$ cat src/rtl/mips150_mem_align_pkg.sv
`default_nettype none
// ============================================================================
// Module  : mips150_mem_align_pkg
// Purpose : Shared encodings for the MIPS150 data-memory access stage.
//           It holds the load mask codes, the store kind codes and the FSM
//           state encodings. It also holds helpers that derive alignment,
//           byte-lane enables and replicated store data.
// Ports   : none (package)
// Revision: 1.0 - initial release
// ============================================================================
package mips150_mem_align_pkg;

  // Load kinds carried on the mask bus
  localparam logic [2:0] MASK_LB  = 3'b000;
  localparam logic [2:0] MASK_LH  = 3'b001;
  localparam logic [2:0] MASK_LW  = 3'b010;
  localparam logic [2:0] MASK_LBU = 3'b011;
  localparam logic [2:0] MASK_LHU = 3'b100;

  // Store kinds carried on the mem_write bus
  localparam logic [1:0] MW_NONE = 2'b00;
  localparam logic [1:0] MW_SB   = 2'b01;
  localparam logic [1:0] MW_SH   = 2'b10;
  localparam logic [1:0] MW_SW   = 2'b11;

  // FSM encodings
  localparam logic [0:0] ST_IDLE = 1'b0;
  localparam logic [0:0] ST_WAIT = 1'b1;

  // Halfword stores need an even address; word stores need a word address.
  function automatic logic store_misaligned(input logic [1:0] mw, input logic [1:0] off);
    logic mis;
    mis = 1'b0;
    case (mw)
      MW_SH:   mis = off[0];
      MW_SW:   mis = (off != 2'b00);
      default: mis = 1'b0;
    endcase
    return mis;
  endfunction

  // Unused mask codes act like byte loads for alignment; they simply return 0.
  function automatic logic load_misaligned(input logic [2:0] m, input logic [1:0] off);
    logic mis;
    mis = 1'b0;
    case (m)
      MASK_LH, MASK_LHU: mis = off[0];
      MASK_LW:           mis = (off != 2'b00);
      default:           mis = 1'b0;
    endcase
    return mis;
  endfunction

  // Big-endian lane enables: bit3 is lane 0 (bits [31:24]).
  function automatic logic [3:0] store_we(input logic [1:0] mw, input logic [1:0] off);
    logic [3:0] we;
    we = 4'b0000;
    case (mw)
      MW_SB:   we = 4'b1000 >> off;
      MW_SH:   we = off[1] ? 4'b0011 : 4'b1100;
      MW_SW:   we = 4'b1111;
      default: we = 4'b0000;
    endcase
    return we;
  endfunction

  // The source value is copied into every lane so the enables alone pick the target.
  function automatic logic [31:0] store_wdata(input logic [1:0] mw, input logic [31:0] d);
    logic [31:0] w;
    w = d;
    case (mw)
      MW_SB:   w = {4{d[7:0]}};
      MW_SH:   w = {2{d[15:0]}};
      default: w = d;
    endcase
    return w;
  endfunction

endpackage
`default_nettype wire

$ cat src/rtl/mips150_mem_align_load_extract.sv
`default_nettype none
// ============================================================================
// Module  : mips150_load_extract
// Purpose : Combinational load lane select and extension.
//           Lane k of the read word is rdata[31-8k -: 8] (big-endian).
//           LB/LH sign-extend, LBU/LHU zero-extend, LW passes through.
//           Unused mask codes return zero.
// Ports   : rdata_i [31:0]  read word from memory
//           mask_i  [2:0]   load kind captured at request time
//           off_i   [1:0]   byte offset captured at request time
//           data_o  [31:0]  aligned, extended result
// Revision: 1.0 - initial release
// ============================================================================
module mips150_load_extract
  import mips150_mem_align_pkg::*;
(
  input  logic [31:0] rdata_i,
  input  logic [2:0]  mask_i,
  input  logic [1:0]  off_i,
  output logic [31:0] data_o
);

  logic [7:0]  w_byte;
  logic [15:0] w_half;

  always_comb begin
    w_byte = 8'h00;
    case (off_i)
      2'd0:    w_byte = rdata_i[31:24];
      2'd1:    w_byte = rdata_i[23:16];
      2'd2:    w_byte = rdata_i[15:8];
      default: w_byte = rdata_i[7:0];
    endcase
  end

  // Halfword loads are even-aligned, so only off_i[1] selects the half.
  assign w_half = off_i[1] ? rdata_i[15:0] : rdata_i[31:16];

  always_comb begin
    data_o = 32'h0000_0000;
    case (mask_i)
      MASK_LB:  data_o = {{24{w_byte[7]}}, w_byte};
      MASK_LH:  data_o = {{16{w_half[15]}}, w_half};
      MASK_LW:  data_o = rdata_i;
      MASK_LBU: data_o = {24'h000000, w_byte};
      MASK_LHU: data_o = {16'h0000, w_half};
      default:  data_o = 32'h0000_0000;
    endcase
  end

endmodule
`default_nettype wire

$ cat src/rtl/mips150_mem_align.sv
`default_nettype none
// ============================================================================
// Module  : mips150_mem_align
// Purpose : Data-memory access stage. It turns stores into byte-lane write
//           enables with replicated data and issues loads. It waits for read
//           data, with a timeout, then returns the aligned and extended word.
//           The pipeline is stalled while a load is outstanding.
// Ports   : clk, rst                 clock, synchronous active-high reset
//           stall_in                 blocks acceptance of new requests
//           mem_read, mask[2:0]      load request and load kind
//           mem_write[1:0]           store kind (has priority over loads)
//           addr[31:0], store_data   effective address, store source
//           dmem_en/we/addr/wdata    memory request (combinational)
//           dmem_rdata, dmem_rvalid  memory response
//           load_data, load_valid    load result and one-cycle valid (reg.)
//           stall_out                high while in WAIT
//           misalign, bus_err        one-cycle error pulses (reg.)
// Revision: 1.0 - initial release
// ============================================================================
module mips150_mem_align
  import mips150_mem_align_pkg::*;
#(
  parameter int TIMEOUT = 16,
  parameter int CNT_W   = 5
) (
  input  logic        clk,
  input  logic        rst,
  input  logic        stall_in,
  input  logic        mem_read,
  input  logic [2:0]  mask,
  input  logic [1:0]  mem_write,
  input  logic [31:0] addr,
  input  logic [31:0] store_data,
  output logic        dmem_en,
  output logic [3:0]  dmem_we,
  output logic [29:0] dmem_addr,
  output logic [31:0] dmem_wdata,
  input  logic [31:0] dmem_rdata,
  input  logic        dmem_rvalid,
  output logic [31:0] load_data,
  output logic        load_valid,
  output logic        stall_out,
  output logic        misalign,
  output logic        bus_err
);

  localparam logic [CNT_W-1:0] C_CNT_LAST = CNT_W'(TIMEOUT - 1);

  logic [0:0]       state_q, state_d;
  logic [CNT_W-1:0] cnt_q;
  logic [2:0]       ctx_mask_q;
  logic [1:0]       ctx_off_q;
  logic [31:0]      load_data_q;
  logic             load_valid_q;
  logic             misalign_q;
  logic             bus_err_q;

  logic             w_accept;
  logic             w_is_store;
  logic             w_is_load;
  logic             w_store_mis;
  logic             w_load_mis;
  logic             w_store_go;
  logic             w_load_go;
  logic             w_mis;
  logic             w_done;
  logic             w_tout;
  logic [31:0]      w_extract;

  // Request decode. rst gates acceptance so no strobe leaks out during reset.
  assign w_accept    = (state_q == ST_IDLE) && !stall_in && !rst;
  assign w_is_store  = (mem_write != MW_NONE);
  assign w_is_load   = mem_read && !w_is_store;   // a store drops a coincident load
  assign w_store_mis = store_misaligned(mem_write, addr[1:0]);
  assign w_load_mis  = load_misaligned(mask, addr[1:0]);
  assign w_store_go  = w_accept && w_is_store && !w_store_mis;
  assign w_load_go   = w_accept && w_is_load && !w_load_mis;
  assign w_mis       = w_accept && ((w_is_store && w_store_mis) || (w_is_load && w_load_mis));

  // Completion: rvalid beats a timeout that lands on the same cycle.
  assign w_done = (state_q == ST_WAIT) && dmem_rvalid;
  assign w_tout = (state_q == ST_WAIT) && !dmem_rvalid && (cnt_q == C_CNT_LAST);

  // State register
  always_ff @(posedge clk) begin
    if (rst) begin
      state_q <= ST_IDLE;
    end else begin
      state_q <= state_d;
    end
  end

  // Next-state logic
  always_comb begin
    state_d = state_q;
    case (state_q)
      ST_IDLE: if (w_load_go)          state_d = ST_WAIT;
      ST_WAIT: if (w_done || w_tout)   state_d = ST_IDLE;
      default:                         state_d = ST_IDLE;
    endcase
  end

  // Output logic
  always_comb begin
    dmem_en    = w_store_go || w_load_go;
    dmem_we    = w_store_go ? store_we(mem_write, addr[1:0]) : 4'b0000;
    dmem_addr  = addr[31:2];
    dmem_wdata = store_wdata(mem_write, store_data);
    stall_out  = (state_q == ST_WAIT);
  end

  // Load context, timeout counter and registered results
  always_ff @(posedge clk) begin
    if (rst) begin
      cnt_q        <= '0;
      ctx_mask_q   <= MASK_LB;
      ctx_off_q    <= 2'b00;
      load_data_q  <= 32'h0000_0000;
      load_valid_q <= 1'b0;
      misalign_q   <= 1'b0;
      bus_err_q    <= 1'b0;
    end else begin
      load_valid_q <= w_done;
      bus_err_q    <= w_tout;
      misalign_q   <= w_mis;
      if (w_load_go) begin
        ctx_mask_q <= mask;
        ctx_off_q  <= addr[1:0];
        cnt_q      <= '0;
      end else if (state_q == ST_WAIT) begin
        cnt_q <= cnt_q + 1'b1;
      end
      if (w_done) begin
        load_data_q <= w_extract;
      end else if (w_tout) begin
        load_data_q <= 32'h0000_0000;
      end
    end
  end

  mips150_load_extract u_extract (
    .rdata_i (dmem_rdata),
    .mask_i  (ctx_mask_q),
    .off_i   (ctx_off_q),
    .data_o  (w_extract)
  );

  assign load_data  = load_data_q;
  assign load_valid = load_valid_q;
  assign misalign   = misalign_q;
  assign bus_err    = bus_err_q;

endmodule
`default_nettype wire

$ cat config.mk
export PLATFORM = asap7
export DESIGN_NAME = mips150_mem_align
export DESIGN_NICKNAME = d
export VERILOG_FILES = /design/src/rtl/mips150_mem_align_pkg.sv /design/src/rtl/mips150_mem_align_load_extract.sv /design/src/rtl/mips150_mem_align.sv
export SDC_FILE = /design/constraint.sdc
export NUM_CORES = 1
export LEC_CHECK = 0
export ABC_AREA = 1
export BUFFER_PORTS_ARGS = -buffer_cell BUFx2_ASAP7_75t_R
export CORE_ASPECT_RATIO = 0.6
export CORE_MARGIN = 0.75
export CORE_UTILIZATION = 54
export CORNER = TC
export CTS_BUF_LIST = BUFx4_ASAP7_75t_R BUFx8_ASAP7_75t_R
export CTS_CLUSTER_DIAMETER = 8
export DETAILED_ROUTE_END_ITERATION = 8
export PLACE_DENSITY = 0.89
export SYNTH_ARGS = -nofsm -noshare
export SYNTH_HDL_FRONTEND = slang
export SYNTH_SLANG_ARGS = --single-unit
$ cat constraint.sdc
# times in ps, capacitances in fF
create_clock -name clk -period 570 [get_ports clk]
set_input_delay 57 -clock clk [delete_from_list [all_inputs] [get_ports clk]]
set_output_delay 57 -clock clk [all_outputs]
set_load 2 [all_outputs]
; Word-level counts from Yosys, hierarchy flattened
; Cells that the tools add are included.
[totals]
reg_bits = 46
latchBits = 0
mem_bits_rw = 0
rom_bits = 0
in_bits = 106
out_inout_bits = 103
elab_cells = 67
mem_count = 0
[classes]
n_addsub = 1
multipliers = 0
div_mod_pow = 0
order_cmp = 0
eq_ne = 13
shift = 1
n_mux = 14
n_bitwise = 1
n_reduce_logical = 29
[ops]
columns = operator, n
row1 = $pmux W32 S5, 1
row2 = $mux W32, 2
row3 = $pmux W32 S2, 1
row4 = $pmux W8 S3, 1
row5 = $mux W16, 1
row6 = $logic_and A1 B1 Y1, 13
row7 = $pmux W4 S3, 1
row8 = $eq A3 B2 Y1 const B, 3
row9 = $mux W4, 2
row10 = $eq A2 B2 Y1 const B, 3
row11 = $eq A3 B1 Y1 const B, 2
row12 = $eq A3 B3 Y1 const B, 2
row13 = $logic_not A1 Y1, 6
row14 = $pmux W1 S2, 3
row15 = $reduce_bool A2 Y1, 3
row16 = $add A5 B1 Y5 const B, 1
row17 = $eq A5 B4 Y1 const B, 1
row18 = $eq A2 B1 Y1 const B, 2
row19 = $reduce_or A2 Y1, 2
row20 = $shr A4 B2 Y4 const A, 1
row21 = $logic_not A3 Y1, 1
row22 = $logic_or A1 B1 Y1, 3
row23 = $logic_not A2 Y1, 1
row24 = $mux W1, 2
row25 = $not A1 Y1, 1

; Depth between registers and ports, before layout
; Gate-level depths: netlist (run 1).
[depth]
word_depth = 7
mapped_depth = 9

; Modules after synthesis
; A second synthesis (run 1) with hierarchy kept.
[hier_totals]
hier_cells = 536
area_unflattened_um2 = 62.242
[modules_own_cells]
columns = module, n_inst, cells_each, area_per_inst_um2
row1 = mips150_mem_align, 1, 366, 41.378
row2 = mips150_load_extract, 1, 170, 20.864

; Worst setup path after synthesis (run 1)
; No wires, ideal clock.
[synth_timing]
path_type = input-to-output
startpoint = input port mem_write[1]
endpoint = output port dmem_wdata[22]
arrival_ps = 220.6
t_required_ps = 513.0
setup_slack_ps = 292.4
cell_stages = 7
n_path_buf = 2
cell_sequence = BUFx4f -> INVx2 -> NOR2x2 -> NOR2x1 -> BUFx3 -> AND2x2 -> AO21x1
[synth_via]
elab_chain_len = 2
elab_cells_between_ends = 3
cone_classes = eq/ne (2) / mux (1)
[synth_lines]
columns = item, line_no
row1 = start: declaration, mips150_mem_align.sv:31  ; input logic [1:0] mem_write,
row2 = $eq A2 B2 Y1 / $eq A2 B1 Y1 (equally long branches), mips150_mem_align_pkg.sv:71  ; case (mw)
row3 = $pmux W32 S2 (*), mips150_mem_align_pkg.sv:71
row4 = end: declaration, mips150_mem_align.sv:37  ; output logic [31:0] dmem_wdata,
; Every way passes the cells marked *; elsewhere a longest branch is shown, timed or not.

; Worst setup path after layout (run 1)
; Same ends and word-level chain as after synthesis.

==> results of run 1 <==
[worst max-delay path by stage]
stage,cells past startpoint,to,slack [ps],startpoint
6_report,7,dmem_wdata[22],200,mem_write[1]
5_1_grt,7,dmem_wdata[22],194,mem_write[1]
4_1_cts,7,dmem_wdata[22],208,mem_write[1]
3_5_place_dp,7,dmem_wdata[22],208,mem_write[1]
3_3_place_gp,7,dmem_wdata[20],221,mem_write[1]
2_1_floorplan,7,dmem_wdata[22],292,mem_write[1]
[kinds of logic (layout without fill, tap and decap cells)]
kind of cell	Yosys count	in the layout	share of synthesized area
AOI/OAI and AO/OA	130	130	0.249
xor gates and xnor gates	3	3	0.00808
buffers and inverters	136	231	0.169
DFF	46	46	0.225
and+or+nand+nor	187	187	0.349
[per-stage QoR]
stage	hold WS (ps)	setup slack [ps]	utilization	total power, mW	area (um2)
global route	11.6	194	0.628	0.225	66.4
floorplan	50.1	292	-	0.155	59.6
detailed placement	51.9	208	0.620	0.168	65.5
finish	13.3	200	0.628	0.219	66.4
CTS	12.9	208	0.628	0.219	66.4
global placement	51.9	221	0.620	0.167	65.5
[power by group]
part / total [mW] / switching [mW] / internal, mW
combinational: 0.0653 / 0.0380 / 0.0273
sequential: 0.0984 / 0.00130 / 0.0971
clock: 0.0552 / 0.0359 / 0.0193
[critical path, cell delays in order]
cell and delay [ps]:
BUFx2 26, INVx2 28, NOR2x2 27, NOR2x1 59
INVx1 54, AO21x1 33, BUFx2 23
[cells in the final DEF (no fill, tap or decap), drive strengths merged]
cell type / synthesis / final
BUF: 64 / 156
INV: 72 / 75
OAI21: 69 / 69
NAND2: 61 / 61
DFFHQN: 46 / 46
AND2: 42 / 42
NOR2: 31 / 31
NAND3: 29 / 29
AO21: 20 / 20
AOI21: 18 / 18
AND3: 14 / 14
OA21: 10 / 10
AO221: 8 / 8
NOR3: 7 / 7
OAI22: 5 / 5
XOR2: 2 / 2
OR3: 1 / 1
OR2: 1 / 1
AND4: 1 / 1
XNOR2: 1 / 1
[flip-flops by register name, indices dropped and copies added (netlist names)]
signal	cells
stall_out	1
cnt_q	5
load_data	32
load_valid	1
ctx_off_q	2
misalign	1
ctx_mask_q	3
bus_err	1
[Yosys cell counts, types with 7 or more instances]
| master | count |
|---|---|
| OAI21x1 | 69 |
| INVx1 | 67 |
| DFFHQNx1 | 46 |
| NAND2x1 | 45 |
| BUFx2 | 42 |
| AND2x2 | 41 |
| NAND3x1 | 28 |
| NOR2x1 | 24 |
| AO21x1 | 20 |
| AOI21x1 | 18 |
| NAND2x2 | 16 |
| AND3x1 | 14 |
| OA21x2 | 10 |
| AO221x1 | 8 |
| BUFx6f | 7 |
| NOR2x2 | 7 |
[layer usage]
layer / vias up / wire length (um)
M2: 2352 / 480
M4: 160 / 132
M6: 0 / 2
M7: - / 0
M3: 384 / 557
M5: 8 / 120
M1: 1759 / -
[layout make-up]
type	instances	share of cell area
multi-input combinational	320	0.544
clock inverter	3	0.00461
tap	58	0.0255
inverter	72	0.0497
timing repair buffer	151	0.167
sequential	46	0.202
clock buffer	5	0.00769
==> qor.csv, run 1 <==
metric,value,unit
status,"finished, final reports clean",
initial_core_util,0.563,
synth_top_area_cell,DFFHQNx1,
min_from,rst,
detailed_place_hpwl,1.05,mm
vdd_ir_drop_max,1.14,mV
drc,0,
cts_made_buffers,5,
cp_max_fo,17,
tns,0,ps
synth_top_area_share,0.225,
grt-busiest-layer,M2,
grt_pass1_wl,2.04,mm
synth_area_leaders,"DFFHQNx1 (23%), OAI21x1 (14%), NAND3x1 (7.5%)",
routed_via_density,7.12,
grt_pass1_vias,4464,
rows,29,
reg2reg_slack,245,ps
yosysSeqAreaShare,0.225,
io_pins,209,
gp_congestion,0.556,
async_reset_ff_frac,0,
die_x,15.1,um
end_kind,output pin,
whs_endpoint,load_data[12],
syn_avg_cell_area,0.119,um2
dieHeight,9.64,um
dr.first_iter.drc_count,163,
cts_tree,built,
multi_input_area,36.1,um2
postCtsSetupBuffers,0,
cp.required,513,ps
vias,4663,
antenna_left,0,
path_clk_slew,30,ps
htreeDepth,2,
p_per_area,3300,nW/um2
placed_cells,647,
wl,1.29,mm
reg2reg_depth,7,
num-fill-cells,545,
dieArea,145,um2
synthesis.nets,608,
p_leak,59.8,nW
final_layout_size_suffix_gt1_frac,0.412,
synth_ff_type,DFFHQNx1,
core,106,um2
grt_usage,0.109,
cap_viol_max_count,0,
antennaDiodeCount,0,
area_growth_syn_to_layout,11.4,%
period_minus_slack,370,ps
max_freq,2700,MHz
cts_resized,0,
regArea,13.4,um2
first_pass_iters,3,
slew-limit-headroom,0.490,
synth_area,59.6,um2
synth_seq_cells,46,
rsz0062_at_grt,false,
layoutNonFillerInstCount,655,
nets,702,
gr-usage-m2,0.248,
slew_violations,0,
setup_viol,0,
use_m4,0.0362,
io_buffer_count,148,
path_class,input pin to output pin,
m3_usage,0.202,
tightest_slew,163,ps
cts_sinks,46,
finalHoldViolations,0,
overflow,0,
finalCritPeriodShare,0.649,
syn_inst,502,
cts-hold-fix-buffers,0,
routedWlPerCell,1.97,um
r2r-start,stall_out,
min_path_type,input pin to register,
grt_max_degree,32,
yosys_warnings,1,
min_path_cells,2,
clk_latency,60,ps
arrival,313,ps
yosys.cell_types.count,35,
cts_root_buf,BUFx4,
worstSetupStartpointType,input pin,
clk_path_buf_depth,2,
worst_clock_skew,3.50,ps
r2r-end,load_data[13],
(Power assumes the default switching activity.)
==> run 2: changes to the inputs <==
- CORE_UTILIZATION: 54 -> 51
- PLACE_DENSITY: 0.89 -> 0.85
- clock period: 570 -> 380 ps (I/O delays scaled with it)
==> qor.csv, run 2 (synthesis gave the netlist of run 1 again) <==
metric,value,unit
status,"finished, final reports clean",
io_pins,209,
drc,0,
num-fill-cells,597,
core,113,um2
cp.required,342,ps
fin_ws,50.3,ps
path_class,input pin to output pin,
cts_made_buffers,5,
first_pass_iters,2,
htreeDepth,2,
area_growth_syn_to_layout,12.3,%
cts_tree,built,
dieHeight,9.87,um
path_buf_inv,4,
tightest_slew,171,ps
end_kind,output pin,
grt_max_degree,32,
cts_resized,0,
clk_path_buf_depth,2,
critPathLaunch,mem_write[1],
clk_latency,60,ps
placed_cells,653,
multi_input_area,36.1,um2
path_clk_slew,29,ps
nets,707,
final_util,0.593,
slew-limit-headroom,0.466,
r2r-end,load_data[25],
endpoint,dmem_wdata[18],
worst_clock_skew,4.60,ps
min_path_type,input pin to register,
mostFrequentLayoutCells,"BUFx2 (149), OAI21x1 (69), INVx1 (67)",
vdd_ir_drop_max,1.64,mV
largest_reg_flops,32,
max_freq,3030,MHz
period_minus_slack,330,ps
io_buffer_count,148,
dp_slack,55.5,ps
arrival,292,ps
r2r-start,ctx_off_q[1],
finalHoldViolations,0,
m4_length,120,um
cpLargestDelayFamily,buffers and inverters,
cts_root_buf,BUFx4,
cpMostUsedCell,BUFx2,
crit_cells,7,
setup_viol,0,
cts-hold-fix-buffers,1,
p_clk_frac,0.245,
worstSetupStartpointType,input pin,
share_comb_of_total_power,0.303,
rows,30,
layoutNonFillerInstCount,662,
sw_frac_of_total,0.341,
switchingPower,0.111,mW
drt-m2-wl,513,um
crit_slowest_cell,NOR2x1,
finalCritPeriodShare,0.868,
dr.first_iter.drc_count,108,
cap_viol_max_count,0,
m3WireLength,541,um
gp_congestion,0.569,
antenna_left,0,
p_leak,60.7,nW
p_int,0.215,mW
antennaDiodeCount,0,
initial_core_util,0.528,
rsz0062_at_grt,false,
crit_chain,"BUFx2, INVx2, NOR2x2, NOR2x1, INVx1, AO21x1, BUFx2",
min_from,dmem_rvalid,
routed_via_density,7.00,
slew_violations,0,
detailed_place_hpwl,1.05,mm
tns,0,ps
cp_max_fo,17,
grt_pass1_wl,2.05,mm
reg2reg_depth,7,
final_common_cell,BUFx2,
dieArea,153,um2
grt_usage,0.103,
vias,4635,
grt_pass1_vias,4412,
die_x,15.5,um
worst_path_largest_cell_delay,60,ps
total_power,0.326,mW
routedWlPerCell,1.92,um
regArea,13.4,um2
reg2reg_slack,72,ps
postCtsSetupBuffers,0,
p_seq_frac,0.452,
wl,1.27,mm
p_per_area,4880,nW/um2
cts_sinks,46,
final_layout_size_suffix_gt1_frac,0.417,
overflow,0,
## run 2: cell count changes in the layout (fill, tap and decap cells not counted), sizes merged
cell  delta
BUF      +5
## run 2: power groups by stage
| stage | registers [mW] | clock network [mW] | logic [mW] |
|---|---|---|---|
| after floorplan | 0.153 | 0 | 0.0790 |
| after global placement | 0.154 | 0 | 0.0973 |
| after detailed placement | 0.154 | 0 | 0.0983 |
| after CTS | 0.147 | 0.0816 | 0.0987 |
| after global routing | 0.147 | 0.0861 | 0.103 |
| final | 0.147 | 0.0800 | 0.0990 |
## run 2: routing by layer
layer,vias up,share of wire,GRT usage
M1,1768,-,-
M5,8,0.073,0.0398
M6,0,0.00079,0.00209
M4,160,0.094,0.0323
M2,2355,0.40,0.248
M7,-,0,0
M3,344,0.43,0.183
## run 2: worst register-to-register path, stage delays in order (launching register included)
cell	delay [ps]
DFFHQNx1	65
BUFx3	55
NAND2x2	27
AND2x2	26
OR2x2	26
NAND2x2	43
OAI21x1	34
NAND2x2	18
## run 2: how the worst min path moves through the flow
stage               endpoint  cells past startpoint
5_1_grt              bus_err                      3
4_1_cts              bus_err                      3
6_report             bus_err                      3
3_3_place_gp   load_data[13]                      1
2_1_floorplan       misalign                      2
3_5_place_dp   load_data[15]                      1
## run 2: per-stage QoR
| stage | cell area, um2 | hold WS [ps] |
|---|---|---|
| 2_1_floorplan | 59.6 | 48.0 |
| 3_3_place_gp | 66.1 | 51.8 |
| 3_5_place_dp | 66.1 | 52.1 |
| 4_1_cts | 66.9 | 2.57 |
| 5_1_grt | 66.9 | 1.77 |
| 6_report | 66.9 | 4.44 |
## run 2: cell type report
| type | count | share of cell area |
|---|---|---|
| flip-flops and latches | 46 | 0.201 |
| well taps | 60 | 0.0262 |
| repair buffers | 156 | 0.173 |
| clock inverters | 3 | 0.00371 |
| multi-input cells | 320 | 0.539 |
| clock buffers | 5 | 0.00763 |
| inverters | 72 | 0.0493 |
==> run 3: changes to the inputs <==
- CORE_UTILIZATION: 51 -> 54
- PLACE_DENSITY: 0.85 -> 0.89
- clock period: 380 -> 405 ps (I/O delays scaled with it)
==> qor.csv, run 3 (synthesis gave the netlist of run 1 again) <==
metric,value,unit
rsz0062_at_grt,false,
cp_max_fo,20,
worstSetupStartpointType,register,
grt_pass1_wl,2.02,mm
reg2reg_depth,7,
detailed_place_hpwl,1.09,mm
cts_tree,built,
clk_path_buf_depth,2,
crit_chain,"NOR2x2, NAND3x2, NOR2x2, AOI21x1, BUFx6f, NAND3x1, NAND2x2",
first_pass_iters,4,
finalCritPeriodShare,0.788,
num-fill-cells,537,
mostFrequentLayoutCells,"BUFx2 (149), OAI21x1 (69), INVx1 (67)",
vias,4604,
slew-limit-headroom,0.485,
crit_cells,7,
placed_area,65.8,um2
routedWlPerCell,1.94,um
final_common_cell,BUFx2,
cts_sinks,46,
io_buffer_count,148,
dieHeight,9.64,um
finalHoldViolations,0,
cpMostUsedCell,NOR2x2,
arrival,366,ps
nets,705,
overflow,0,
end_kind,register,
area_growth_syn_to_layout,11.9,%
cp.required,452,ps
max_freq,3130,MHz
r2r-start,stall_out,
min_from,mask[2],
tightest_slew,165,ps
path_clk_slew,30,ps
io_pins,209,
vdd_ir_drop_max,1.81,mV
critPathLaunch,stall_out,
status,"finished, final reports clean",
total_power,0.308,mW
path_buf_inv,1,
antennaDiodeCount,0,
wl,1.28,mm
p_per_area,4620,nW/um2
crit_slowest_cell,DFFHQNx1,
gp_congestion,0.549,
dieArea,145,um2
routed_via_density,7.00,
period_minus_slack,319,ps
antenna_left,0,
hold_slack,7.77,ps
cpLargestDelayFamily,simple AND/OR/NAND/NOR gates,
slew_violations,0,
design_area,66.7,um2
rows,29,
final_layout_size_suffix_gt1_frac,0.415,
drc,0,
tns,0,ps
setup_viol,0,
htreeDepth,2,
path_class,register to register,
min_path_type,input pin to register,
p_leak,60.4,nW
final_util,0.631,
grt_usage,0.109,
dr.first_iter.drc_count,86,
clk_latency,59,ps
cts_made_buffers,5,
die_x,15.1,um
worst_path_largest_cell_delay,84,ps
grt_max_degree,32,
min_path_cells,3,
worst_clock_skew,4.33,ps
core,106,um2
cts_root_buf,BUFx4,
cap_viol_max_count,0,
largest_reg_flops,32,
initial_core_util,0.563,
grt_pass1_vias,4467,
## run 3: cell count changes in the layout (fill, tap and decap cells not counted)
cell / before / now
INVx3: 3 / 1
BUFx3: 5 / 4
BUFx6f: 2 / 1
INVx4: 0 / 1
INVx6: 1 / 2
## run 3: worst reg2reg max path: stages (launching register included)
cell and delay (ps):
DFFHQNx1 84, NOR2x2 35, NAND3x2 27, NOR2x2 17, AOI21x1 48, BUFx6f 46
NAND3x1 38, NAND2x2 14
## run 3: final timing paths
| check | end | slack (ps) |
|---|---|---|
| max | load_data[29] | 86 |
| min | ctx_mask_q[2] | 8 |
| max reg2reg | load_data[29] | 86 |
| min reg2reg | load_data[14] | 51 |
## run 3: report_power, final
part	switching (mW)	internal [mW]	total, mW
registers	0.00191	0.137	0.139
logic	0.0533	0.0389	0.0923
clock network	0.0501	0.0271	0.0772
total	0.105	0.203	0.308
## run 3: metal layers
metal  track usage  up-vias  wire (um)
M5          0.0379        8         99
M7               0        -          0
M1               -     1765          -
M6         0.00268        0          2
M2           0.254     2306        477
M3           0.197      371        546
M4          0.0416      154        150
## run 3: final cells by class
class | instances | area (um2) | area share
sequential | 46 | 13.4 | 0.201
multi-input combinational | 320 | 36.1 | 0.541
timing repair buffer | 154 | 11.4 | 0.170
clock buffer | 5 | 0.510 | 0.00766
inverter | 72 | 3.30 | 0.0494
clock inverter | 3 | 0.306 | 0.00459
tap | 58 | 1.69 | 0.0254
## run 3: repair_timing
item	CTS	global route
gates resized for setup	0	0
hold endpoints to repair	2	0
setup buffers	0	0
hold buffers	1	0
## run 3: through the flow
| stage | worst slack (ps) | cells |
|---|---|---|
| floorplan | 147 | 502 |
| global placement | 98.8 | 649 |
| detailed placement | 89.4 | 649 |
| CTS | 88.6 | 658 |
| global route | 73.9 | 658 |
| finish | 85.8 | 658 |
